Note: the PDK is modified. The flow below ran on IHP SG13G2 with a modified .lib file, in which the cells' delays, pin capacitances and power were randomly rescaled. The results are therefore not those of the original IHP SG13G2. The other PDK files (.lef, .gds, wire RC) are unchanged.

--- src/rtl/ls_pkg.sv ---
// Shared types and constants for the load/store sequencer.
package ls_pkg;

  typedef enum logic [1:0] {
    ST_IDLE = 2'd0,
    ST_REQ  = 2'd1,
    ST_DONE = 2'd2
  } ls_state_e;

  localparam logic [3:0] BE_WORD  = 4'hF;
  localparam logic [3:0] BE_LANE0 = 4'b0001;
  localparam logic [3:0] BE_LANE1 = 4'b0010;
  localparam logic [3:0] BE_LANE2 = 4'b0100;
  localparam logic [3:0] BE_LANE3 = 4'b1000;

  localparam int unsigned CNT_W = $clog2(256);

  // Access fields latched when a load/store is accepted
  typedef struct packed {
    logic        load;
    logic        byte_acc;
    logic        wb;
    logic [3:0]  rn;
    logic [3:0]  rd;
    logic [1:0]  ea_lo;
    logic [31:0] sum;
  } ls_acc_t;

  // One-hot byte enable for a byte lane
  function automatic logic [3:0] lane_be(input logic [1:0] lo);
    logic [3:0] be;
    unique case (lo)
      2'd0: be = BE_LANE0;
      2'd1: be = BE_LANE1;
      2'd2: be = BE_LANE2;
      default: be = BE_LANE3;
    endcase
    return be;
  endfunction

endpackage

--- src/rtl/ls_lane_align.sv ---
// Byte-lane steering: store replication/enables and load extraction.
module ls_lane_align
  import ls_pkg::*;
(
  input  logic [1:0]  addr_lo,
  input  logic        byte_acc,
  input  logic [31:0] sdata,
  input  logic [31:0] rdata,
  output logic [3:0]  be,
  output logic [31:0] wdata,
  output logic [31:0] ldata
);

  // Word accesses pass straight through; byte accesses use the addressed lane
  always_comb begin
    be    = BE_WORD;
    wdata = sdata;
    ldata = rdata;
    if (byte_acc) begin
      be    = lane_be(addr_lo);
      wdata = {4{sdata[7:0]}};
      unique case (addr_lo)
        2'd0: ldata = {24'd0, rdata[7:0]};
        2'd1: ldata = {24'd0, rdata[15:8]};
        2'd2: ldata = {24'd0, rdata[23:16]};
        default: ldata = {24'd0, rdata[31:24]};
      endcase
    end
  end

endmodule

--- src/rtl/ls_sequencer.sv ---
// Sequenced load/store: address generation, memory handshake, writeback.
module ls_sequencer
  import ls_pkg::*;
#(
  parameter int unsigned TIMEOUT = 16
) (
  input  logic        clk,
  input  logic        rst,
  input  logic        ls_valid,
  input  logic        ls_load,
  input  logic        ls_pre,
  input  logic        ls_up,
  input  logic        ls_wb,
  input  logic        ls_byte,
  input  logic [31:0] ls_base,
  input  logic [31:0] ls_offset,
  input  logic [3:0]  ls_rn,
  input  logic [3:0]  ls_rd,
  input  logic [31:0] ls_sdata,
  output logic        stall,
  output logic        mem_req,
  output logic        mem_wr,
  output logic [31:0] mem_addr,
  output logic [31:0] mem_wdata,
  output logic [3:0]  mem_be,
  input  logic        mem_ack,
  input  logic [31:0] mem_rdata,
  output logic        rd_we,
  output logic [3:0]  rd_waddr,
  output logic [31:0] rd_wdata,
  output logic        rn_we,
  output logic [3:0]  rn_waddr,
  output logic [31:0] rn_wdata,
  output logic        ls_err
);

  localparam logic [CNT_W-1:0] CNT_LAST = CNT_W'(TIMEOUT - 1);

  ls_state_e        state_q, state_n;
  ls_acc_t          acc_q, acc_n;
  logic [CNT_W-1:0] cnt_q, cnt_n;

  logic [31:0] sum_c, ea_c;
  logic [1:0]  align_lo;
  logic        align_byte;
  logic [3:0]  align_be;
  logic [31:0] align_wdata, align_ldata;

  logic        mem_req_n, mem_wr_n;
  logic [31:0] mem_addr_n, mem_wdata_n;
  logic [3:0]  mem_be_n;
  logic        rd_we_n, rn_we_n, ls_err_n;
  logic [3:0]  rd_waddr_n, rn_waddr_n;
  logic [31:0] rd_wdata_n, rn_wdata_n;

  // Indexed sum (wraps mod 2^32) and effective address of the presented access
  always_comb begin
    sum_c = ls_up ? (ls_base + ls_offset) : (ls_base - ls_offset);
    ea_c  = ls_pre ? sum_c : ls_base;
  end

  // Lane steering sees live operands in IDLE and the latched access afterwards
  assign align_lo   = (state_q == ST_IDLE) ? ea_c[1:0] : acc_q.ea_lo;
  assign align_byte = (state_q == ST_IDLE) ? ls_byte : acc_q.byte_acc;

  ls_lane_align u_align (
    .addr_lo  (align_lo),
    .byte_acc (align_byte),
    .sdata    (ls_sdata),
    .rdata    (mem_rdata),
    .be       (align_be),
    .wdata    (align_wdata),
    .ldata    (align_ldata)
  );

  // Hold fetch/decode while an access is being accepted or is outstanding
  assign stall = ((state_q == ST_IDLE) && ls_valid) || (state_q == ST_REQ);

  // Next state, latched access and next values of the registered outputs
  always_comb begin
    state_n     = state_q;
    acc_n       = acc_q;
    cnt_n       = cnt_q;
    mem_req_n   = 1'b0;
    mem_wr_n    = 1'b0;
    mem_be_n    = 4'h0;
    mem_addr_n  = mem_addr;
    mem_wdata_n = mem_wdata;
    rd_we_n     = 1'b0;
    rn_we_n     = 1'b0;
    ls_err_n    = 1'b0;
    rd_waddr_n  = rd_waddr;
    rd_wdata_n  = rd_wdata;
    rn_waddr_n  = rn_waddr;
    rn_wdata_n  = rn_wdata;

    unique case (state_q)
      ST_IDLE: begin
        if (ls_valid) begin
          acc_n.load     = ls_load;
          acc_n.byte_acc = ls_byte;
          acc_n.wb       = !ls_pre || ls_wb;
          acc_n.rn       = ls_rn;
          acc_n.rd       = ls_rd;
          acc_n.ea_lo    = ea_c[1:0];
          acc_n.sum      = sum_c;
          if (!ls_byte && (ea_c[1:0] != 2'b00)) begin
            state_n  = ST_DONE;
            ls_err_n = 1'b1;
          end else begin
            state_n     = ST_REQ;
            cnt_n       = '0;
            mem_req_n   = 1'b1;
            mem_wr_n    = !ls_load;
            mem_addr_n  = {ea_c[31:2], 2'b00};
            mem_wdata_n = align_wdata;
            mem_be_n    = align_be;
          end
        end
      end
      ST_REQ: begin
        if (mem_ack) begin
          state_n    = ST_DONE;
          rn_waddr_n = acc_q.rn;
          rn_wdata_n = acc_q.sum;
          if (acc_q.load) begin
            rd_we_n    = 1'b1;
            rd_waddr_n = acc_q.rd;
            rd_wdata_n = align_ldata;
            rn_we_n    = acc_q.wb && (acc_q.rn != acc_q.rd);
          end else begin
            rn_we_n = acc_q.wb;
          end
        end else if (cnt_q == CNT_LAST) begin
          state_n  = ST_DONE;
          ls_err_n = 1'b1;
        end else begin
          cnt_n     = cnt_q + CNT_W'(1);
          mem_req_n = 1'b1;
          mem_wr_n  = mem_wr;
          mem_be_n  = mem_be;
        end
      end
      ST_DONE: begin
        state_n = ST_IDLE;
      end
      default: begin
        state_n = ST_IDLE;
      end
    endcase
  end

  // State, latched access, wait counter and output registers
  always_ff @(posedge clk) begin
    if (rst) begin
      state_q   <= ST_IDLE;
      acc_q     <= '0;
      cnt_q     <= '0;
      mem_req   <= 1'b0;
      mem_wr    <= 1'b0;
      mem_addr  <= 32'd0;
      mem_wdata <= 32'd0;
      mem_be    <= 4'h0;
      rd_we     <= 1'b0;
      rd_waddr  <= 4'd0;
      rd_wdata  <= 32'd0;
      rn_we     <= 1'b0;
      rn_waddr  <= 4'd0;
      rn_wdata  <= 32'd0;
      ls_err    <= 1'b0;
    end else begin
      state_q   <= state_n;
      acc_q     <= acc_n;
      cnt_q     <= cnt_n;
      mem_req   <= mem_req_n;
      mem_wr    <= mem_wr_n;
      mem_addr  <= mem_addr_n;
      mem_wdata <= mem_wdata_n;
      mem_be    <= mem_be_n;
      rd_we     <= rd_we_n;
      rd_waddr  <= rd_waddr_n;
      rd_wdata  <= rd_wdata_n;
      rn_we     <= rn_we_n;
      rn_waddr  <= rn_waddr_n;
      rn_wdata  <= rn_wdata_n;
      ls_err    <= ls_err_n;
    end
  end

endmodule

--- config.mk ---
export PLATFORM = ihp-sg13g2
export DESIGN_NAME = ls_sequencer
export DESIGN_NICKNAME = d
export VERILOG_FILES = /design/src/rtl/ls_pkg.sv /design/src/rtl/ls_lane_align.sv /design/src/rtl/ls_sequencer.sv
export SDC_FILE = /design/constraint.sdc
export NUM_CORES = 1
export LEC_CHECK = 0
export ABC_AREA = 1
export ABC_CLOCK_PERIOD_IN_PS = 5300
export BUFFER_PORTS_ARGS = -buffer_cell sg13g2_buf_2
export CAP_MARGIN = 20
export CORE_UTILIZATION = 40
export CTS_BUF_LIST = sg13g2_buf_8 sg13g2_buf_16
export DETAILED_ROUTE_END_ITERATION = 10
export GPL_TIMING_DRIVEN = 0
export LIB_FILES = /design/modified/sg13g2_stdcell_typ_1p20V_25C.lib
export PLACE_DENSITY_LB_ADDON = 0.08
export SYNTH_ARGS = -nofsm -noshare
export SYNTH_HDL_FRONTEND = slang
export SYNTH_SLANG_ARGS = --single-unit
--- constraint.sdc ---
create_clock -name clk -period 5.3 [get_ports clk]
set_input_delay 0.265 -clock clk [delete_from_list [all_inputs] [get_ports clk]]
set_output_delay 0.265 -clock clk [all_outputs]
set_load 0.02 [all_outputs]
--- ihp-sg13g2_excerpts/config.mk ---
# Some lines of ihp-sg13g2/config.mk
# A value set with ?= is a default, which the design's own settings replace.
export DONT_USE_CELLS += \
sg13g2_lgcp_1 \
sg13g2_sighold \
sg13g2_slgcp_1 \
sg13g2_dfrbp_2
export MIN_ROUTING_LAYER    ?= Metal2
export MAX_ROUTING_LAYER    ?= Metal5
--- ihp-sg13g2_excerpts/tech.lef ---
# Some lines of ihp-sg13g2/lef/sg13g2_tech.lef
LAYER Metal1
  TYPE ROUTING ;
  DIRECTION HORIZONTAL ;
  PITCH 0.42 ;
  WIDTH 0.16 ;
END Metal1
LAYER Metal2
  TYPE ROUTING ;
  DIRECTION VERTICAL ;
  PITCH 0.48 ;
  WIDTH 0.20 ;
END Metal2
LAYER Metal3
  TYPE ROUTING ;
  DIRECTION HORIZONTAL ;
  PITCH 0.42 ;
  WIDTH 0.20 ;
END Metal3
LAYER Metal4
  TYPE ROUTING ;
  DIRECTION VERTICAL ;
  PITCH 0.48 ;
  WIDTH 0.20 ;
END Metal4
LAYER Metal5
  TYPE ROUTING ;
  DIRECTION HORIZONTAL ;
  PITCH 0.42 ;
  WIDTH 0.20 ;
END Metal5
# Some lines of ihp-sg13g2/lef/sg13g2_stdcell.lef
SITE CoreSite
  CLASS CORE ;
  SIZE 0.48 BY 3.78 ;
END CoreSite
--- ihp-sg13g2_excerpts/setRC.tcl ---
# Some lines of ihp-sg13g2/setRC.tcl
# kohm/um and pF/um, for estimates until the routed wires are extracted.
set_layer_rc -layer Metal2 -resistance 2.53519E-03 -capacitance 1.69121E-04
set_layer_rc -layer Metal3 -resistance 1.54329E-03 -capacitance 1.82832E-04
set_layer_rc -layer Metal4 -resistance 6.31424E-04 -capacitance 1.66454E-04
set_layer_rc -layer Metal5 -resistance 6.84051E-04 -capacitance 8.57431E-05
set_wire_rc -signal -resistance 2.07259E-03 -capacitance 1.73072E-04
set_wire_rc -clock -resistance 2.48603E-03 -capacitance 1.44812E-04
--- ihp-sg13g2_excerpts/modified/cells.lib ---
/* modified .lib (not the original values) */
/* An excerpt, not the whole library; the values are the modified ones that the flow read. It holds,
   for a selection of cell families, the type with the most instances after synthesis of the first
   run. Some cells of the worst setup path after layout of the first run are included. Some of that
   path's arcs have their delay table, with only the index points near the path's slews and loads.
   Where several tables fit an arc's edges, the slowest sets its delay; tables that set no delay on
   this path are left out. Further tables are examples, with their first few index points only.
   Other cells, attributes and tables are omitted. */
/* /design/modified/sg13g2_stdcell_typ_1p20V_25C.lib (modified) */
library (sg13g2_stdcell_typ_1p20V_25C) {
  delay_model : table_lookup;
  capacitive_load_unit (1,pf);
  leakage_power_unit : "1pW";
  time_unit : "1ns";
  voltage_unit : "1V";
  nom_voltage : 1.2;
  power_lut_template (POWER_7x7ds1) {
    variable_1 : input_transition_time;
    variable_2 : total_output_net_capacitance;
  }
  lu_table_template (TIMING_DELAY_7x7ds1) {
    variable_1 : input_net_transition;
    variable_2 : total_output_net_capacitance;
  }
  power_lut_template (passive_POWER_7x1ds1) {
    variable_1 : input_transition_time;
  }
  cell (sg13g2_a21oi_1) {
    area : 9.072;
    cell_leakage_power : 73.2653;
    pin (Y) {
      direction : "output";
      function : "!((A1*A2)+B1)";
      timing () {
        related_pin : "A1";
        timing_sense : negative_unate;
        timing_type : combinational;
        cell_rise (TIMING_DELAY_7x7ds1) {
          index_1 ("0.0186, 0.0966, 0.174");
          index_2 ("0.001, 0.0234, 0.039");
          values ( \
            "0.0788091, 0.300221, 0.451476", \
            "0.122048, 0.354752, 0.50672", \
            "0.145717, 0.400599, 0.554501" \
          );
        }
      }
    }
    pin (A1) {
      direction : "input";
      capacitance : 0.0036167;
    }
    pin (A2) {
      direction : "input";
      capacitance : 0.00365939;
    }
    pin (B1) {
      direction : "input";
      capacitance : 0.00345395;
    }
  }
  cell (sg13g2_and2_1) {
    area : 9.072;
    cell_leakage_power : 67.4289;
    pin (X) {
      direction : "output";
      function : "(A*B)";
    }
    pin (A) {
      direction : "input";
      capacitance : 0.00289852;
    }
    pin (B) {
      direction : "input";
      capacitance : 0.00289118;
    }
  }
  cell (sg13g2_and2_2) {
    area : 10.8864;
    pin (X) {
      direction : "output";
      function : "(A*B)";
      timing () {
        related_pin : "B";
        timing_sense : positive_unate;
        timing_type : combinational;
        cell_rise (TIMING_DELAY_7x7ds1) {
          index_1 ("0.0966, 0.174");
          index_2 ("0.001, 0.0468");
          values ( \
            "0.160781, 0.266028", \
            "0.193775, 0.301373" \
          );
        }
      }
    }
    pin (A) {
      direction : "input";
      capacitance : 0.00289405;
    }
    pin (B) {
      direction : "input";
      capacitance : 0.00291067;
    }
  }
  cell (sg13g2_buf_1) {
    area : 7.2576;
    cell_leakage_power : 75.0156;
    pin (X) {
      direction : "output";
      function : "A";
    }
    pin (A) {
      direction : "input";
      capacitance : 0.0027387;
    }
  }
  cell (sg13g2_buf_16) {
    area : 45.36;
    pin (X) {
      direction : "output";
      function : "A";
      timing () {
        related_pin : "A";
        timing_sense : positive_unate;
        timing_type : combinational;
        cell_fall (TIMING_DELAY_7x7ds1) {
          index_1 ("0.0186, 0.0966");
          index_2 ("0.001, 0.3744");
          values ( \
            "0.0713289, 0.146403", \
            "0.113177, 0.189713" \
          );
        }
      }
    }
    pin (A) {
      direction : "input";
      capacitance : 0.0206304;
    }
  }
  cell (sg13g2_dfrbpq_1) {
    area : 48.9888;
    cell_leakage_power : 209.312;
    pin (Q) {
      direction : "output";
      function : "IQ";
      timing () {
        related_pin : "CLK";
        timing_sense : non_unate;
        timing_type : rising_edge;
        cell_rise (TIMING_DELAY_7x7ds1) {
          index_1 ("0.0186, 0.0966");
          index_2 ("0.001, 0.0234, 0.039");
          values ( \
            "0.19539, 0.276945, 0.33109", \
            "0.242354, 0.324627, 0.378918" \
          );
        }
      }
    }
    pin (CLK) {
      direction : "input";
      capacitance : 0.00318513;
      internal_power () {
        rise_power (passive_POWER_7x1ds1) {
          index_1 ("0.0186, 0.0966");
          values ( \
            "0.0112677, 0.0108737" \
          );
        }
      }
    }
    pin (D) {
      direction : "input";
      capacitance : 0.00163256;
    }
    pin (RESET_B) {
      direction : "input";
      capacitance : 0.00584966;
    }
    ff (IQ,IQN) {
      clear : "RESET_B'";
      clocked_on : "CLK";
      next_state : "D";
    }
  }
  cell (sg13g2_inv_1) {
    area : 5.4432;
    cell_leakage_power : 28.3514;
    pin (Y) {
      direction : "output";
      function : "!(A)";
      timing () {
        related_pin : "A";
        timing_sense : negative_unate;
        timing_type : combinational;
        cell_rise (TIMING_DELAY_7x7ds1) {
          index_1 ("0.0186, 0.0966, 0.174");
          index_2 ("0.001, 0.0234");
          values ( \
            "0.0316696, 0.130741", \
            "0.0613434, 0.196164", \
            "0.0761673, 0.247986" \
          );
        }
      }
    }
    pin (A) {
      direction : "input";
      capacitance : 0.00283878;
    }
  }
  cell (sg13g2_nand2_1) {
    area : 7.2576;
    cell_leakage_power : 36.5605;
    pin (Y) {
      direction : "output";
      function : "!(A*B)";
    }
    pin (A) {
      direction : "input";
      capacitance : 0.00314566;
    }
    pin (B) {
      direction : "input";
      capacitance : 0.00324615;
    }
  }
  cell (sg13g2_nand2_2) {
    area : 10.8864;
    pin (Y) {
      direction : "output";
      function : "!(A*B)";
      timing () {
        related_pin : "B";
        timing_sense : negative_unate;
        timing_type : combinational;
        cell_fall (TIMING_DELAY_7x7ds1) {
          index_1 ("0.0966, 0.174, 0.3294, 0.6408");
          index_2 ("0.001, 0.0468");
          values ( \
            "0.101519, 0.301171", \
            "0.125186, 0.357014", \
            "0.154765, 0.448697", \
            "0.193194, 0.59203" \
          );
        }
      }
    }
    pin (A) {
      direction : "input";
      capacitance : 0.00609487;
    }
    pin (B) {
      direction : "input";
      capacitance : 0.00622731;
    }
  }
  cell (sg13g2_nor2_1) {
    area : 7.2576;
    cell_leakage_power : 30.6817;
    pin (Y) {
      direction : "output";
      function : "!(A+B)";
      internal_power () {
        related_pin : "B";
        rise_power (POWER_7x7ds1) {
          index_1 ("0.0186, 0.0966");
          index_2 ("0.001, 0.0234, 0.039");
          values ( \
            "0.00240467, 0.00285444, 0.00285714", \
            "0.00231487, 0.00258177, 0.00262" \
          );
        }
      }
    }
    pin (A) {
      direction : "input";
      capacitance : 0.0035576;
    }
    pin (B) {
      direction : "input";
      capacitance : 0.0034153;
    }
  }
  cell (sg13g2_nor2b_2) {
    area : 12.7008;
    pin (Y) {
      direction : "output";
      function : "!(A+!B_N)";
      timing () {
        related_pin : "B_N";
        timing_sense : positive_unate;
        timing_type : combinational;
        cell_fall (TIMING_DELAY_7x7ds1) {
          index_1 ("0.0186, 0.0966");
          index_2 ("0.001, 0.0468");
          values ( \
            "0.100171, 0.185581", \
            "0.152781, 0.239692" \
          );
        }
      }
    }
    pin (A) {
      direction : "input";
      capacitance : 0.00663583;
    }
    pin (B_N) {
      direction : "input";
      capacitance : 0.00313615;
    }
  }
  cell (sg13g2_nor3_2) {
    area : 16.3296;
    pin (Y) {
      direction : "output";
      function : "!(A+B+C)";
      timing () {
        related_pin : "A";
        timing_sense : negative_unate;
        timing_type : combinational;
        cell_rise (TIMING_DELAY_7x7ds1) {
          index_1 ("0.0186, 0.0966, 0.174");
          index_2 ("0.001, 0.0468");
          values ( \
            "0.0998432, 0.392554", \
            "0.135693, 0.431676", \
            "0.156978, 0.462759" \
          );
        }
      }
    }
    pin (A) {
      direction : "input";
      capacitance : 0.00673884;
    }
    pin (B) {
      direction : "input";
      capacitance : 0.00672961;
    }
    pin (C) {
      direction : "input";
      capacitance : 0.00651906;
    }
  }
  cell (sg13g2_o21ai_1) {
    area : 9.072;
    cell_leakage_power : 67.1192;
    pin (Y) {
      direction : "output";
      function : "!((A1+A2)*B1)";
      timing () {
        related_pin : "A1";
        timing_sense : negative_unate;
        timing_type : combinational;
        cell_rise (TIMING_DELAY_7x7ds1) {
          index_1 ("0.0966, 0.174");
          index_2 ("0.001, 0.0234");
          values ( \
            "0.148743, 0.39941", \
            "0.177659, 0.442673" \
          );
        }
      }
      internal_power () {
        related_pin : "B1";
        rise_power (POWER_7x7ds1) {
          index_1 ("0.0186, 0.0966");
          index_2 ("0.001, 0.0234, 0.039");
          values ( \
            "0.00138091, 0.00179967, 0.00179346", \
            "0.00125586, 0.00160722, 0.00163899" \
          );
        }
      }
    }
    pin (A1) {
      direction : "input";
      capacitance : 0.00293325;
    }
    pin (A2) {
      direction : "input";
      capacitance : 0.00290632;
    }
    pin (B1) {
      direction : "input";
      capacitance : 0.00279238;
    }
  }
  cell (sg13g2_or2_2) {
    area : 10.8864;
    cell_leakage_power : 75.6535;
    pin (X) {
      direction : "output";
      function : "(A+B)";
      timing () {
        related_pin : "A";
        timing_sense : positive_unate;
        timing_type : combinational;
        cell_rise (TIMING_DELAY_7x7ds1) {
          index_1 ("0.0186, 0.0966, 0.174");
          index_2 ("0.001, 0.0468, 0.078");
          values ( \
            "0.103861, 0.215572, 0.283672", \
            "0.16867, 0.28158, 0.349654", \
            "0.212943, 0.329196, 0.397157" \
          );
        }
      }
    }
    pin (A) {
      direction : "input";
      capacitance : 0.00223504;
    }
    pin (B) {
      direction : "input";
      capacitance : 0.0020781;
    }
  }
  cell (sg13g2_tiehi) {
    area : 7.2576;
    cell_leakage_power : 33.6783;
    pin (L_HI) {
      direction : "output";
      function : "1";
    }
  }
  cell (sg13g2_xnor2_1) {
    area : 14.5152;
    cell_leakage_power : 116.86;
    pin (Y) {
      direction : "output";
      function : "!(A^B)";
    }
    pin (A) {
      direction : "input";
      capacitance : 0.0047223;
    }
    pin (B) {
      direction : "input";
      capacitance : 0.00427418;
    }
  }
  cell (sg13g2_xor2_1) {
    area : 14.5152;
    pin (X) {
      direction : "output";
      function : "(A^B)";
      timing () {
        related_pin : "A";
        timing_sense : positive_unate;
        timing_type : combinational;
        when : "!B";
        cell_fall (TIMING_DELAY_7x7ds1) {
          index_1 ("0.0966, 0.174, 0.3294");
          index_2 ("0.001, 0.0234");
          values ( \
            "0.186531, 0.286606", \
            "0.217637, 0.320485", \
            "0.261589, 0.370219" \
          );
        }
      }
    }
    pin (A) {
      direction : "input";
      capacitance : 0.00482603;
    }
    pin (B) {
      direction : "input";
      capacitance : 0.00431391;
    }
  }
}
(results with the modified .lib)
-- After elaboration in Yosys (flattened, before gate mapping)
Index checks and enable logic that the tools add are counted.
- $add $sub $neg: 3
- equality and inequality tests: 10
- mux-type cells: 41
- bitwise logic cells: 3
- reductions and logical operators: 19
- operator list (kind ; count):
    2-to-1 mux 32 bit ; 4
    adder 32 bit ; 1
    2-to-1 mux 8 bit ; 4
    subtractor 32 bit ; 1
    case mux 8 bit (3 select lines) ; 1
    2-to-1 mux 4 bit ; 5
    case mux 8 bit (2 select lines) ; 1
    2-to-1 mux 1 bit ; 15
    case mux 4 bit (3 select lines) ; 1
    2-to-1 mux 2 bit ; 5
    adder 8 x 1 -> 8 bit, second input constant ; 1
    equality test 8 x 4 -> 1 bit, second input constant ; 1
    != test 2 bit, second input constant ; 4
    case mux 4 bit (2 select lines) ; 1
    case mux 1 bit (2 select lines) ; 3
    AND reduction 2 bit ; 3
    AND reduction 3 bit ; 2
    AND reduction 5 bit ; 1
    equality test 2 x 1 -> 1 bit, second input constant ; 2
    logical NOT 2 bit ; 2
    != test 4 bit ; 1
    case mux 2 bit (2 select lines) ; 1
    nonzero test 2 bit ; 2
    logical AND 1 bit ; 3
    other kinds (6) ; 11
- register bits: 198
- input bits: 145
- output and inout bits: 146
- logic and storage cells: 97

-- Longest topological paths before layout
Gate-level depths: netlist of the first run.
- word-level depth: 10
- depth in mapped cells: 39
- mapped depth without buffers: 39

-- Hierarchy
Synthesis of the first run repeated with hierarchy kept, for this count alone.
- cell total of the unflattened synthesis: 1472
- area, all modules: 20366.4 um2
- modules (own cells, without submodules) (module ; times used ; cells each ; area each (um2) ; sequential area each (um2)):
    ls_sequencer ; 1 ; 1293 ; 19001.9 ; 9699.8
    ls_lane_align ; 1 ; 179 ; 1364.4 ; 0.0

-- Worst setup path before layout of the first run
Ideal clock, no wire load.
- path type: input to register
- start point: input ls_offset[1]
- end point: register mem_addr[31]
- setup time: 0.168 ns
- arrival: 4.775 ns
- data required time: 5.132 ns
- path slack: 0.357 ns
- stages: 32
- path buffers: 0
- path through: nor2_2 > nand3_1 > nor3_2 > nand2_2 > nor3_2 > and2_2 > nand2_2 > nor2_2 > nand2_2 > nor4_2 > nand2_2 > nor2_2 > nand2_2 > nor3_2 > nand2_2 > nor3_2 > nand2b_2 > nand2_1 > xor2_1 > nand2b_2 > nand2_2 > nor2_1 > nor2b_1 > nor2b_2 > nor2b_2 > nor3_2 > nor2b_2 > nor2b_2 > nor2_1 > nor2_2 > nor3_1 > o21ai_1
- cells in the longest elaborated chain, start to end: 7
- elaborated cells between the ends (all ways): 8
- classes of those cells: 2 x add/sub; 2 x mux; 1 x bitwise; 3 x reduce/logical
- ends and longest elaborated chain (what ; line ; RTL):
    start, declared ; ls_sequencer.sv:16 ; input logic [31:0] ls_offset,
    subtractor 32 bit / adder 32 bit (equally long branches) ; ls_sequencer.sv:58 ; sum_c = ls_up ? (ls_base + ls_offset) : (ls_base - ls_offset);
    2-to-1 mux 32 bit (*) ; ls_sequencer.sv:58 ;
    2-to-1 mux 32 bit (*) ; ls_sequencer.sv:59 ; ea_c = ls_pre ? sum_c : ls_base;
    nonzero test 2 bit ; ls_sequencer.sv:107 ; if (!ls_byte && (ea_c[1:0] != 2'b00)) begin
    logical AND 1 bit ; ls_sequencer.sv:107 ;
    inverter 1 bit (no source line) ; -- ;
    AND reduction 3 bit (no source line) ; -- ;
    end signal, assigned ; ls_sequencer.sv:177 ; mem_addr <= mem_addr_n;
    end, declared ; ls_sequencer.sv:23 ; output logic [31:0] mem_addr,
Mark *: on every way between the ends. The rest lies on a longest branch, timed or not.
A chain may end at the register's enable or synchronous reset.

-- Worst setup path after layout of the first run
- start point: input ls_offset[0]
- end point: register mem_addr[30]
Same word-level chain as after synthesis.

-- Use of the excerpt's cells after synthesis of the first run
- instances and area (cell ; count ; area (um2)):
    o21ai_1 ; 205 ; 1859.8
    dfrbpq_1 ; 198 ; 9699.8
    nor2_1 ; 193 ; 1400.7
    a21oi_1 ; 134 ; 1215.6
    nand2_1 ; 130 ; 943.5
    inv_1 ; 128 ; 696.7
    buf_1 ; 62 ; 450.0
    xnor2_1 ; 37 ; 537.1
    xor2_1 ; 23 ; 333.8
    and2_1 ; 22 ; 199.6
    nand2_2 ; 8 ; 87.1
    nor3_2 ; 5 ; 81.6
    nor2b_2 ; 5 ; 63.5
    and2_2 ; 1 ; 10.9
    or2_2 ; 1 ; 10.9
    tiehi ; 1 ; 7.3
    types not in the excerpt (20) ; 162 ; 1724.3
    all cells ; 1315 ; 19322.2

-- Worst setup path after layout of the first run, arc by arc
Extracted parasitics: loads include the wires, and delays are computed at the effective capacitance, not at the whole load.
- path type: input to register
- input arrival: 0.2650 ns
- arc by arc (cell ; timing arc ; edge in and out ; wire delay to the input (ns) ; input slew (ns) ; fanout ; load capacitance (pF) ; arc delay (ns)):
    buf_16 ; A to X ; fall to fall ; 0.0006 ; 0.0011 ; 2 ; 0.0106 ; 0.0639
    nor2_2 ; A to Y ; fall to rise ; 0.0001 ; 0.0197 ; 3 ; 0.0128 ; 0.1071
    nand3_1 ; C to Y ; rise to fall ; 0.0001 ; 0.0975 ; 1 ; 0.0085 ; 0.2302
    nor3_2 ; B to Y ; fall to rise ; 0.0001 ; 0.1660 ; 2 ; 0.0130 ; 0.2285
    nand2_2 ; A to Y ; rise to fall ; 0.0002 ; 0.1794 ; 2 ; 0.0198 ; 0.2145
    nor3_2 ; B to Y ; fall to rise ; 0.0005 ; 0.1662 ; 3 ; 0.0112 ; 0.2166
    and2_2 ; B to X ; rise to rise ; 0.0001 ; 0.1659 ; 2 ; 0.0128 ; 0.2180
    nand2_2 ; A to Y ; rise to fall ; 0.0002 ; 0.0617 ; 2 ; 0.0118 ; 0.1163
    nor2_2 ; A to Y ; fall to rise ; 0.0001 ; 0.0944 ; 2 ; 0.0122 ; 0.1417
    nand2_2 ; B to Y ; rise to fall ; 0.0001 ; 0.1019 ; 3 ; 0.0163 ; 0.1706
    nor4_2 ; C to Y ; fall to rise ; 0.0002 ; 0.1212 ; 2 ; 0.0122 ; 0.2696
    nand2_2 ; B to Y ; rise to fall ; 0.0001 ; 0.2354 ; 2 ; 0.0138 ; 0.2083
    (+8 left out) ; -- ; -- ; -- ; -- ; -- ; -- ; --
    nor2_2 ; B to Y ; rise to fall ; 0.0001 ; 0.0985 ; 2 ; 0.0131 ; 0.0932
    xor2_1 ; A to X ; fall to fall ; 0.0001 ; 0.1012 ; 2 ; 0.0139 ; 0.2458
    nor2_1 ; B to Y ; fall to rise ; 0.0002 ; 0.1678 ; 2 ; 0.0088 ; 0.1816
    nand2b_2 ; A_N to Y ; rise to rise ; 0.0000 ; 0.1615 ; 3 ; 0.0161 ; 0.2703
    nor2_1 ; B to Y ; rise to fall ; 0.0001 ; 0.1246 ; 1 ; 0.0043 ; 0.0856
    nor2b_2 ; B_N to Y ; fall to fall ; 0.0000 ; 0.0694 ; 2 ; 0.0136 ; 0.1582
    nor3_2 ; A to Y ; fall to rise ; 0.0001 ; 0.0621 ; 2 ; 0.0120 ; 0.1908
    nor2b_2 ; A to Y ; rise to fall ; 0.0001 ; 0.1663 ; 2 ; 0.0168 ; 0.1210
    nor2_2 ; A to Y ; fall to rise ; 0.0002 ; 0.0846 ; 1 ; 0.0057 ; 0.1064
    xor2_1 ; A to X ; rise to rise ; 0.0000 ; 0.0738 ; 2 ; 0.0155 ; 0.2944
    nor2_2 ; B to Y ; rise to fall ; 0.0002 ; 0.2431 ; 1 ; 0.0071 ; 0.1064
    o21ai_1 ; A1 to Y ; fall to rise ; 0.0001 ; 0.1043 ; 1 ; 0.0031 ; 0.1752
- arrival: 5.8289 ns
- data required time: 5.5709 ns
- path slack: -0.2581 ns

(results with the modified .lib)
==> metrics, run 1 <==
status finished, violations left; failing checks fanout limit, setup timing; Seq pwr share 49.5%; Sw Pwr 0.0009687 W; IO Count 291; top cells by area, synth dfrbpq_1 50%, o21ai_1 9.6%, nor2_1 7.2%; Synth top area share 50.20%; CP max stage delay 290 ps; RR Startpoint state_q[0]; final period utilization 104.9%; Avg Cell Area, Syn 14.69 um2; CORE AREA 47260 um2; largest net degree at the start of global routing 17; Seq/Total Area, Yosys 50.20%; first-pass GRT wire length 77360 um; Ant. Diodes 0; clk buf depth 3; Post-Syn Area 19320 um2; Total Wirelength 52590 um; Metal3 Wirelength 23630 um; CTS Buf Count 49; pre-CTS setup slack -678.9 ps; Pre-antenna DRT Iters 5; row cnt 57; tap cells 0; cells after synthesis 1315; hold endpoint acc_q[42]; clock sinks 198; grt ovf 0; prevailing post-synth register cell dfrbpq_1; gpl congestion 0.5588; switching power share of the total 21.50%; internal reg-to-reg setup slack 1920 ps; Worst EP arrival 5830 ps; gr usage total 10.46%; Netlist cell types 36; drt via density 5.281; final cell count without fillers 1954; later-pin clock latency in the skew report 480 ps; kind of critical path in -> reg; # setup viols final 6; WHS 82.95 ps; FF-to-FF path depth 9; RSZ-0062 raised after global routing true; endpoints failing hold 0; worst setup margin -258.1 ps; Critical Path RT 5570 ps; slowest CP cell xor2_1; footprint of the multi-input gates 8464 um2; clock power share 36.6%; Area Growth Syn to Fin 34.01%; worst r2r dst rd_wdata[17]; # fillers 2835; Worst Path Buf+Inv 2; I/O Buffers 287; Static Leak 830.1 nW; Routed Antenna Nets 0; clock root buffer buf_8; FF+latch count, synth 198; fin. max-slew vios 0; clock transition at the registers of the reported paths 40 ps; via count 10320; Slew @ Worst Pin 538.1 ps; detailed placement HPWL 43270 um; Hold Path Origin ls_wb; Die Height 254.8 um; routed wl Metal4 1137 um; H-Tree Depth 5; CTS tree done; hold depth 3; Crit Path Max Fanout 3; detailed-route DRC error count 0; initial DRC count 523; pins over their fanout limit 1; die area 64920 um2; CP endpoint kind register; Worst Skew 25.59 ps; Starting Density 40.88%; Power Density 174.0 nW/um2; Top Family by Delay on Critical Path simple AND/OR/NAND/NOR gates; hold crit path type in -> reg; Synth Warn # 1; Die X 254.8 um; maximum VDD drop 0.004138 V; layout net count 2095; vias in the first global route 10760; DR WL/cell 26.91 um; share of layout cells above drive strength 1 21.95%; Fmax achieved 0.1799 GHz; FF/Latch Area 9700 um2; initial antenna violation count 0; relative max-transition margin 78.54%; placed insts 1869; Startpoint Class input pin; max cap viols 0; Metal2 wire length 27830 um; Yosys top cell by area dfrbpq_1; crit path time final 5558 ps; Comb pwr share 13.9%; Power Internal 0.003536 W; cell mode on critical path nor2_2
## layout by cell type, fill, tap and decap left out, types with 3 or more instances in the layout
cell	count
inv_1	132
buf_8	37
nor2_1	184
xor2_1	23
a21oi_2	8
nand2_1	120
nand2_2	18
buf_16	18
nand2b_1	7
dfrbpq_1	198
nor3_2	11
nand2b_2	6
xnor2_1	37
o21ai_1	205
nor2_2	16
a221oi_1	9
nor3_1	26
buf_2	294
a21oi_1	128
nand3_1	9
nor2b_2	11
buf_4	3
and2_1	22
buf_1	152
nor2b_1	36
a22oi_1	31
tiehi	198
## layer usage
metal / track usage, % / up-vias / part of all wire [%]
Metal4: 0.1067 / 0 / 2.2
Metal3: 16.94 / 161 / 45
Metal5: 0 / - / 0
Metal1: - / 5536 / -
Metal2: 25.65 / 4623 / 53
## how the worst max path moves through the flow
stage / start / end / slack [ps] / depth (start not counted)
floorplan: ls_offset[1] / mem_addr[31] / 360 / 32
global placement: ls_offset[0] / acc_q[31] / -550 / 33
detailed placement: ls_up / acc_q[27] / -680 / 35
CTS: ls_offset[0] / acc_q[31] / -8 / 33
global route: ls_offset[0] / mem_addr[30] / -680 / 33
finish: ls_offset[0] / mem_addr[30] / -260 / 32
## area by class of cell
cell class,instances,area share [%]
Tie cell,200,5.605
Timing Repair Buffer,386,13.17
Clock buffer,49,5.809
Inverter,130,2.817
Sequential cell,198,37.46
Multi-Input combinational cell,915,32.69
Clock inverter,6,0.1261
Buffer,70,2.326
## repair_timing
item / 4_1_cts / 5_1_grt
endpoints found under the setup margin: 7 / 18
setup buffers: 4 / 26
gates resized for setup: 4 / 47
hold buffers: 0 / 0
pin swaps: 3 / 33
## synthesized netlist by cell type, drive strengths merged, types with 2 or more instances
library cell    n
and2           23
xnor2          37
inv           130
nand2b         13
a21oi         136
a221oi          9
nand2         138
nor3           37
dfrbpq        198
xor2           23
buf            69
nand3           9
o21ai         205
nor2b          47
a22oi          31
or2             2
nor2          200
nor4            3
## state kept, by name, indices dropped and copies added (netlist names), 2 cells and up
| signal | count |
|---|---|
| mem_be | 4 |
| state_q | 2 |
| rd_wdata | 32 |
| rn_waddr | 4 |
| cnt_q | 8 |
| rn_wdata | 32 |
| mem_wdata | 32 |
| rd_waddr | 4 |
| acc_q | 45 |
| mem_addr | 30 |
## kinds of logic (layout without fill, tap and decap cells)
logic type | after synthesis | in the layout | share of synthesized area [%]
other cells | 2 | 200 | 0.07512
flops | 198 | 198 | 50.20
simple gates | 474 | 474 | 19.86
buf+inv | 200 | 641 | 6.874
compound gates | 381 | 381 | 18.48
xor+xnor | 60 | 60 | 4.507
## tightest hold or removal path, stage by stage
cell and delay [ps]:
buf_2 70, nor3_1 60, nor2_1 80
## stage by stage
step	util, %	total power, W	TNS (ps)	cell area, um2
6_report	54.79	0.004505	-979.9	25900
5_1_grt	54.79	0.004678	-4527	25900
4_1_cts	53.86	0.004508	-8.218	25450
3_5_place_dp	50.49	0.002847	-7137	23860
3_3_place_gp	49.43	0.002821	-4194	23360
2_1_floorplan	-	0.002593	0	20760
## power groups by stage
stage | clock [W] | sequential (W) | combinational [W]
2_1_floorplan | 0 | 0.00227 | 0.000320
3_3_place_gp | 0 | 0.00225 | 0.000570
3_5_place_dp | 0 | 0.00225 | 0.000595
4_1_cts | 0.00168 | 0.00223 | 0.000602
5_1_grt | 0.00175 | 0.00223 | 0.000697
6_report | 0.00165 | 0.00223 | 0.000627
Note: power is estimated with default switching activity, not from simulation.
==> run 2, diff against run 1 <==
- SYNTH_HIERARCHICAL: default -> 1
(results with the modified .lib)
==> metrics, run 2 <==
grt ovf 0 (unchanged); clk buf depth 3 (unchanged); Fmax achieved 0.1929 GHz (+7.2%); Yosys top cell by area dfrbpq_1; hold depth 4 (+1); relative max-transition margin 69.71% (-8.8 points); Worst EP arrival 5460 ps (-370 ps); Static Leak 896.0 nW (+7.9%); tap cells 0 (unchanged); clock power share 35.8% (-0.8 points); initial DRC count 613 (+17%); WHS 123.2 ps (+40.27 ps); cell mode on critical path nor3_2; Starting Density 40.57% (-0.32 points); failing checks fanout limit; Synth top area share 47.63% (-2.6 points); later-pin clock latency in the skew report 470 ps (about the same); most common cell after layout, fill and taps aside buf_2; endpoints failing hold 0 (unchanged); DR WL/cell 25.58 um (-4.9%); cells after synthesis 1472 (+12%); worst setup margin 116.6 ps (+374.7 ps); top cells by area, synth dfrbpq_1 48%, o21ai_1 12%, a21oi_1 6.4%; die area 67940 um2 (+4.6%); Netlist cell types 33 (-8.3%); I/O Buffers 286 (-0.35%); max reg flops 45 (unchanged); drt via density 5.210 (-1.3%); Pre-antenna DRT Iters 5 (unchanged); layout net count 2280 (+8.8%); Startpoint Class input pin; CTS Buf Count 49 (unchanged); initial antenna violation count 0 (unchanged); # setup viols final 0 (-6); Final Util 53.83% (-0.96 points); Avg Cell Area, Syn 13.84 um2 (-5.8%); CTS tree done; IO Count 291 (unchanged); Ant. Diodes 0 (unchanged); routed wl Metal4 1191 um (+4.7%); Power Density 169.2 nW/um2 (-2.7%); Die Height 260.6 um (+2.3%); Worst Path Buf+Inv 4 (+2); detailed placement HPWL 44960 um (+3.9%); CP endpoint kind register; clock sinks 198 (unchanged); largest net degree at the start of global routing 17 (unchanged); most common cell in the netlist o21ai_1; prevailing post-synth register cell dfrbpq_1; row cnt 59 (+3.5%); crit path time final 5183 ps (-374.7 ps); RR Startpoint state_q[1]; Slew @ Worst Pin 759.6 ps (+221.5 ps); clock transition at the registers of the reported paths 40 ps (about the same); Top Layer Used Metal4; Metal2 wire length 28620 um (+2.9%); share of layout cells above drive strength 1 19.07% (-2.9 points); vias in the first global route 11400 (+6.0%); RSZ-0062 raised after global routing true; H-Tree Depth 5 (unchanged); hold endpoint mem_wdata[1]; slowest CP cell nor4_2; via count 11150 (+8.0%); CP max stage delay 300 ps (about the same); Hold Path Origin ls_sdata[1]; FF+latch count, synth 198 (unchanged); max cap viols 0 (unchanged); Metal3 Wirelength 24910 um (+5.4%); Total Wirelength 54720 um (+4.1%); worst r2r dst mem_addr[27]; Worst Skew 10.52 ps (-15.07 ps); Crit Path Max Fanout 4 (+1); commonest cells in the netlist 269 x o21ai_1, 230 x inv_1, 198 x dfrbpq_1; fin. max-slew vios 0 (unchanged); Die X 260.6 um (+2.3%); detailed-route DRC error count 0 (unchanged); pre-CTS setup slack -632.9 ps (+46.04 ps); gr usage total 10.36% (-0.095 points); Routed Antenna Nets 0 (unchanged); most frequent cells in the layout 290 x buf_2, 269 x o21ai_1, 236 x inv_1; Critical Path RT 5580 ps (about the same); maximum VDD drop 0.005764 V (+39%); most flop-heavy register acc_q; gpl congestion 0.5712 (+2.2%); Sw Pwr 0.0009956 W (+2.8%); Comb pwr share 15.2% (+1.3 points); Synth Warn # 4 (+3); Seq pwr share 49.0% (-0.5 points); Seq/Total Area, Yosys 47.63% (-2.6 points); switching power share of the total 21.77% (+0.27 points); Top Family by Delay on Critical Path simple AND/OR/NAND/NOR gates; clock root buffer buf_8; internal reg-to-reg setup slack 1720 ps (-200 ps); FF-to-FF path depth 15 (+6); first-pass GRT wire length 80470 um (+4.0%); pins over their fanout limit 1 (unchanged); CORE AREA 50210 um2 (+6.2%); final period utilization 97.80% (-7.1 points); status finished, violations left; Post-Syn Area 20370 um2 (+5.4%); Area Growth Syn to Fin 32.69%; Power Internal 0.003576 W (+1.1%); hold crit path type in -> reg; kind of critical path in -> reg
## run 2: cell types whose count changed after synthesis, sizes merged, moves of 11 or more
cell,change
o21ai,+64
a22oi,-24
inv,+104
buf,+17
nor2,-20
nand2,-14
xnor2,+11
nor3,+18
## run 2: final cells by class
cell class / count / area [um2]
Fill cell: 3026 / 23180
Inverter: 234 / 1292
Clock buffer: 49 / 1504
Clock inverter: 6 / 32.66
Sequential cell: 198 / 9700
Tie cell: 200 / 1452
Multi-Input combinational cell: 952 / 8760
Buffer: 86 / 675.0
Timing Repair Buffer: 414 / 3609
## run 2: stage by stage
stage | setup TNS, ps | total power, W | cell area (um2) | std cells
floorplan | 0 | 0.002663 | 21800 | 1670
global route | -1259 | 0.004747 | 27020 | 2139
CTS | 0 | 0.004569 | 26470 | 2085
detailed placement | -5399 | 0.002928 | 24930 | 2029
finish | 0 | 0.004573 | 27020 | 2139
global placement | -4558 | 0.002895 | 24400 | 1956
## run 2: worst max path at each step
| stage | end | from | slack [ps] | cells past startpoint |
|---|---|---|---|---|
| floorplan | mem_addr[31] | ls_offset[0] | 490 | 26 |
| finish | mem_addr[31] | ls_offset[3] | 120 | 30 |
| global route | mem_addr[31] | ls_offset[3] | -220 | 32 |
| global placement | mem_addr[31] | ls_offset[0] | -580 | 26 |
| detailed placement | mem_addr[30] | ls_offset[0] | -630 | 25 |
| CTS | mem_addr[30] | ls_offset[0] | 30 | 26 |
## run 2: worst min-delay path: cells and delay by family
| kind | cells | cell delay [ps] |
|---|---|---|
| buffers and inverters | 3 | 180 |
| AO/OA/AOI/OAI | 1 | 90 |
## run 2: power by group through the flow
stage | Sequential (W) | Clock, W | Combinational [W]
floorplan | 0.00229 | 0 | 0.000375
global placement | 0.00226 | 0 | 0.000632
detailed placement | 0.00226 | 0 | 0.000664
CTS | 0.00224 | 0.00166 | 0.000668
global route | 0.00225 | 0.00173 | 0.000772
finish | 0.00224 | 0.00164 | 0.000694
## run 2: metal layers
layer	vias to the layer above	GRT usage, %
Metal3	186	17.11
Metal2	4978	25.14
Metal1	5981	-
Metal5	-	0
Metal4	0	0
## run 2: cell families (layout without fill, tap and decap cells)
| family | count (synthesis) | in the layout | synth area share, % |
|---|---|---|---|
| compound gates | 421 | 421 | 18.87 |
| other cells | 2 | 200 | 0.07127 |
| buf+inv | 320 | 789 | 9.657 |
| simple gates | 463 | 463 | 18.93 |
| xor+xnor | 68 | 68 | 4.846 |
| flops | 198 | 198 | 47.63 |
## run 2: repair_timing
| item | CTS | global route |
|---|---|---|
| hold buffers | 0 | 0 |
| endpoints found under the setup margin | 4 | 16 |
| gates resized for setup | 0 | 26 |
| setup buffers | 1 | 62 |
| pin swaps | 1 | 31 |
==> run 3, diff against run 2 <==
==> constraint.sdc (replaced) <==
create_clock -name clk -period 5.3 [get_ports clk]
set_input_delay 0.53 -clock clk [delete_from_list [all_inputs] [get_ports clk]]
set_output_delay 0.53 -clock clk [all_outputs]
set_load 0.02 [all_outputs]
(results with the modified .lib)
==> metrics, run 3 (synthesis results as in run 2) <==
clk buf depth 3 (unchanged); Placed Area 24930 um2 (unchanged); Die Height 260.6 um (unchanged); pins over their fanout limit 1 (unchanged); IO Count 291 (unchanged); most common cell after layout, fill and taps aside buf_2; drt via density 5.208 (about the same); Metal4 GRT Util 0% (unchanged); gpl congestion 0.5712 (unchanged); first-pass GRT wire length 80600 um (+0.16%); Die X 260.6 um (unchanged); Ant. Diodes 0 (unchanged); internal reg-to-reg setup slack 1720 ps (about the same); relative max-transition margin 69.99% (+0.28 points); initial DRC count 606 (-1.1%); gr usage total 10.38% (+0.014 points); most frequent cells in the layout 297 x buf_2, 269 x o21ai_1, 236 x inv_1; largest net degree at the start of global routing 17 (unchanged); overall power 0.004588 W (+0.33%); hold depth 4 (unchanged); WHS 387.3 ps (+264.1 ps); GR Util Metal3 17.12% (about the same); max reg flops 45 (unchanged); row cnt 59 (unchanged); grt ovf 0 (unchanged); RR Startpoint state_q[1]; Final Util 54.25% (+0.43 points); # setup viols final 2 (+2); Starting Density 40.57% (unchanged); status finished, violations left; Fmax achieved 0.1881 GHz (-2.5%); detailed-route DRC error count 0 (unchanged); clock transition at the registers of the reported paths 40 ps (about the same); global-route Metal2 utilization 25.19% (+0.051 points); crit path time final 5318 ps (+134.2 ps); vias in the first global route 11430 (+0.24%); endpoints failing hold 0 (unchanged); clock sinks 198 (unchanged); final period utilization 100.3% (+2.5 points); detailed placement HPWL 44960 um (unchanged); # fillers 3011 (-0.50%); initial antenna violation count 0 (unchanged); later-pin clock latency in the skew report 470 ps (about the same); most flop-heavy register acc_q; Critical Path RT 5580 ps (about the same); fin. max-slew vios 0 (unchanged); CORE AREA 50210 um2 (unchanged); share of layout cells above drive strength 1 19.99% (+0.92 points); Power Density 168.4 nW/um2 (-0.46%); Total Wirelength 55030 um (+0.56%); max cap viols 0 (unchanged); busiest layer in global routing Metal2; CTS Buf Count 49 (unchanged); kind of critical path in -> reg; H-Tree Depth 5 (unchanged); maximum VDD drop 0.005768 V (about the same); tap cells 0 (unchanged); layout net count 2297 (+0.75%); DR WL/cell 25.52 um (-0.24%); worst setup margin -17.56 ps (-134.2 ps); via count 11230 (+0.74%); failing checks fanout limit, setup timing; Worst EP arrival 5600 ps (+140 ps); Slew @ Worst Pin 752.6 ps (-6.990 ps); slowest CP cell xnor2_1; FF-to-FF path depth 15 (unchanged); RSZ-0062 raised after global routing true; Hold Path Origin ls_sdata[1]; Pre-antenna DRT Iters 4 (-1); Static Leak 891.4 nW (-0.52%); CTS tree done; Final Cell Area 27240 um2 (+0.79%); Routed Antenna Nets 0 (unchanged); pre-CTS setup slack -897.9 ps (-265.0 ps); Crit Path Max Fanout 3 (-1); hold crit path type in -> reg; Hold Buf Count CTS 0 (unchanged); die area 67940 um2 (unchanged); Worst Skew 11.10 ps (+0.5829 ps); worst r2r dst mem_addr[27]; Startpoint Class input pin; CP endpoint kind register; I/O Buffers 286 (unchanged); Area Growth Syn to Fin 33.74%; hold endpoint mem_wdata[1]; CP max stage delay 310 ps (about the same); clock root buffer buf_8
-- run 3: area by class of cell --
type	count	area [um2]	share of cell area (%)
sequential	198	9700	35.61
inverter	234	1292	4.743
clock buffer	49	1504	5.522
timing repair buffer	431	3745	13.75
tie	200	1452	5.329
multi-input combinational	952	8838	32.45
clock inverter	6	32.66	0.1199
buffer	86	675.0	2.478
-- run 3: worst max-delay path, delay by kind of cell --
kind            cells  cell delay [ps]
simple gates       24             3670
buf+inv             4              440
xor+xnor            3              780
compound gates      1              170
-- run 3: worst max path at each step --
stage	end	start	cells after the start	slack [ps]
after floorplan	mem_addr[31]	ls_offset[0]	26	220
after global placement	mem_addr[31]	ls_offset[0]	26	-840
after detailed placement	mem_addr[30]	ls_offset[0]	25	-900
after CTS	acc_q[31]	ls_offset[0]	30	30
after global routing	mem_addr[30]	ls_offset[3]	32	-360
final	mem_addr[30]	ls_offset[3]	32	-20
-- run 3: per-layer routing --
metal | routed length (um) | vias to the layer above | share of wire, %
Metal1 | - | 6018 | -
Metal2 | 28660 | 5012 | 52
Metal3 | 24990 | 196 | 45
Metal4 | 1374 | 2 | 2.5
Metal5 | 5 | - | 0.0091
-- run 3: report_power, final --
part	switching (W)	total, W	internal [W]
sequential	0.0000387	0.00224	0.00220
combinational	0.000429	0.000709	0.000280
clock	0.000534	0.00164	0.00110
total	0.00100	0.00459	0.00359
-- run 3: through the flow --
step | TNS, ps | cells
global route | -2720 | 2156
finish | -31.33 | 2156
detailed placement | -10140 | 2029
global placement | -8940 | 1956
CTS | 0 | 2091
floorplan | 0 | 1670
-- run 3: timing repair --
action,CTS,global route
gates resized for setup,1,43
pin swaps,7,37
setup endpoints to repair,10,17
setup buffers,7,79
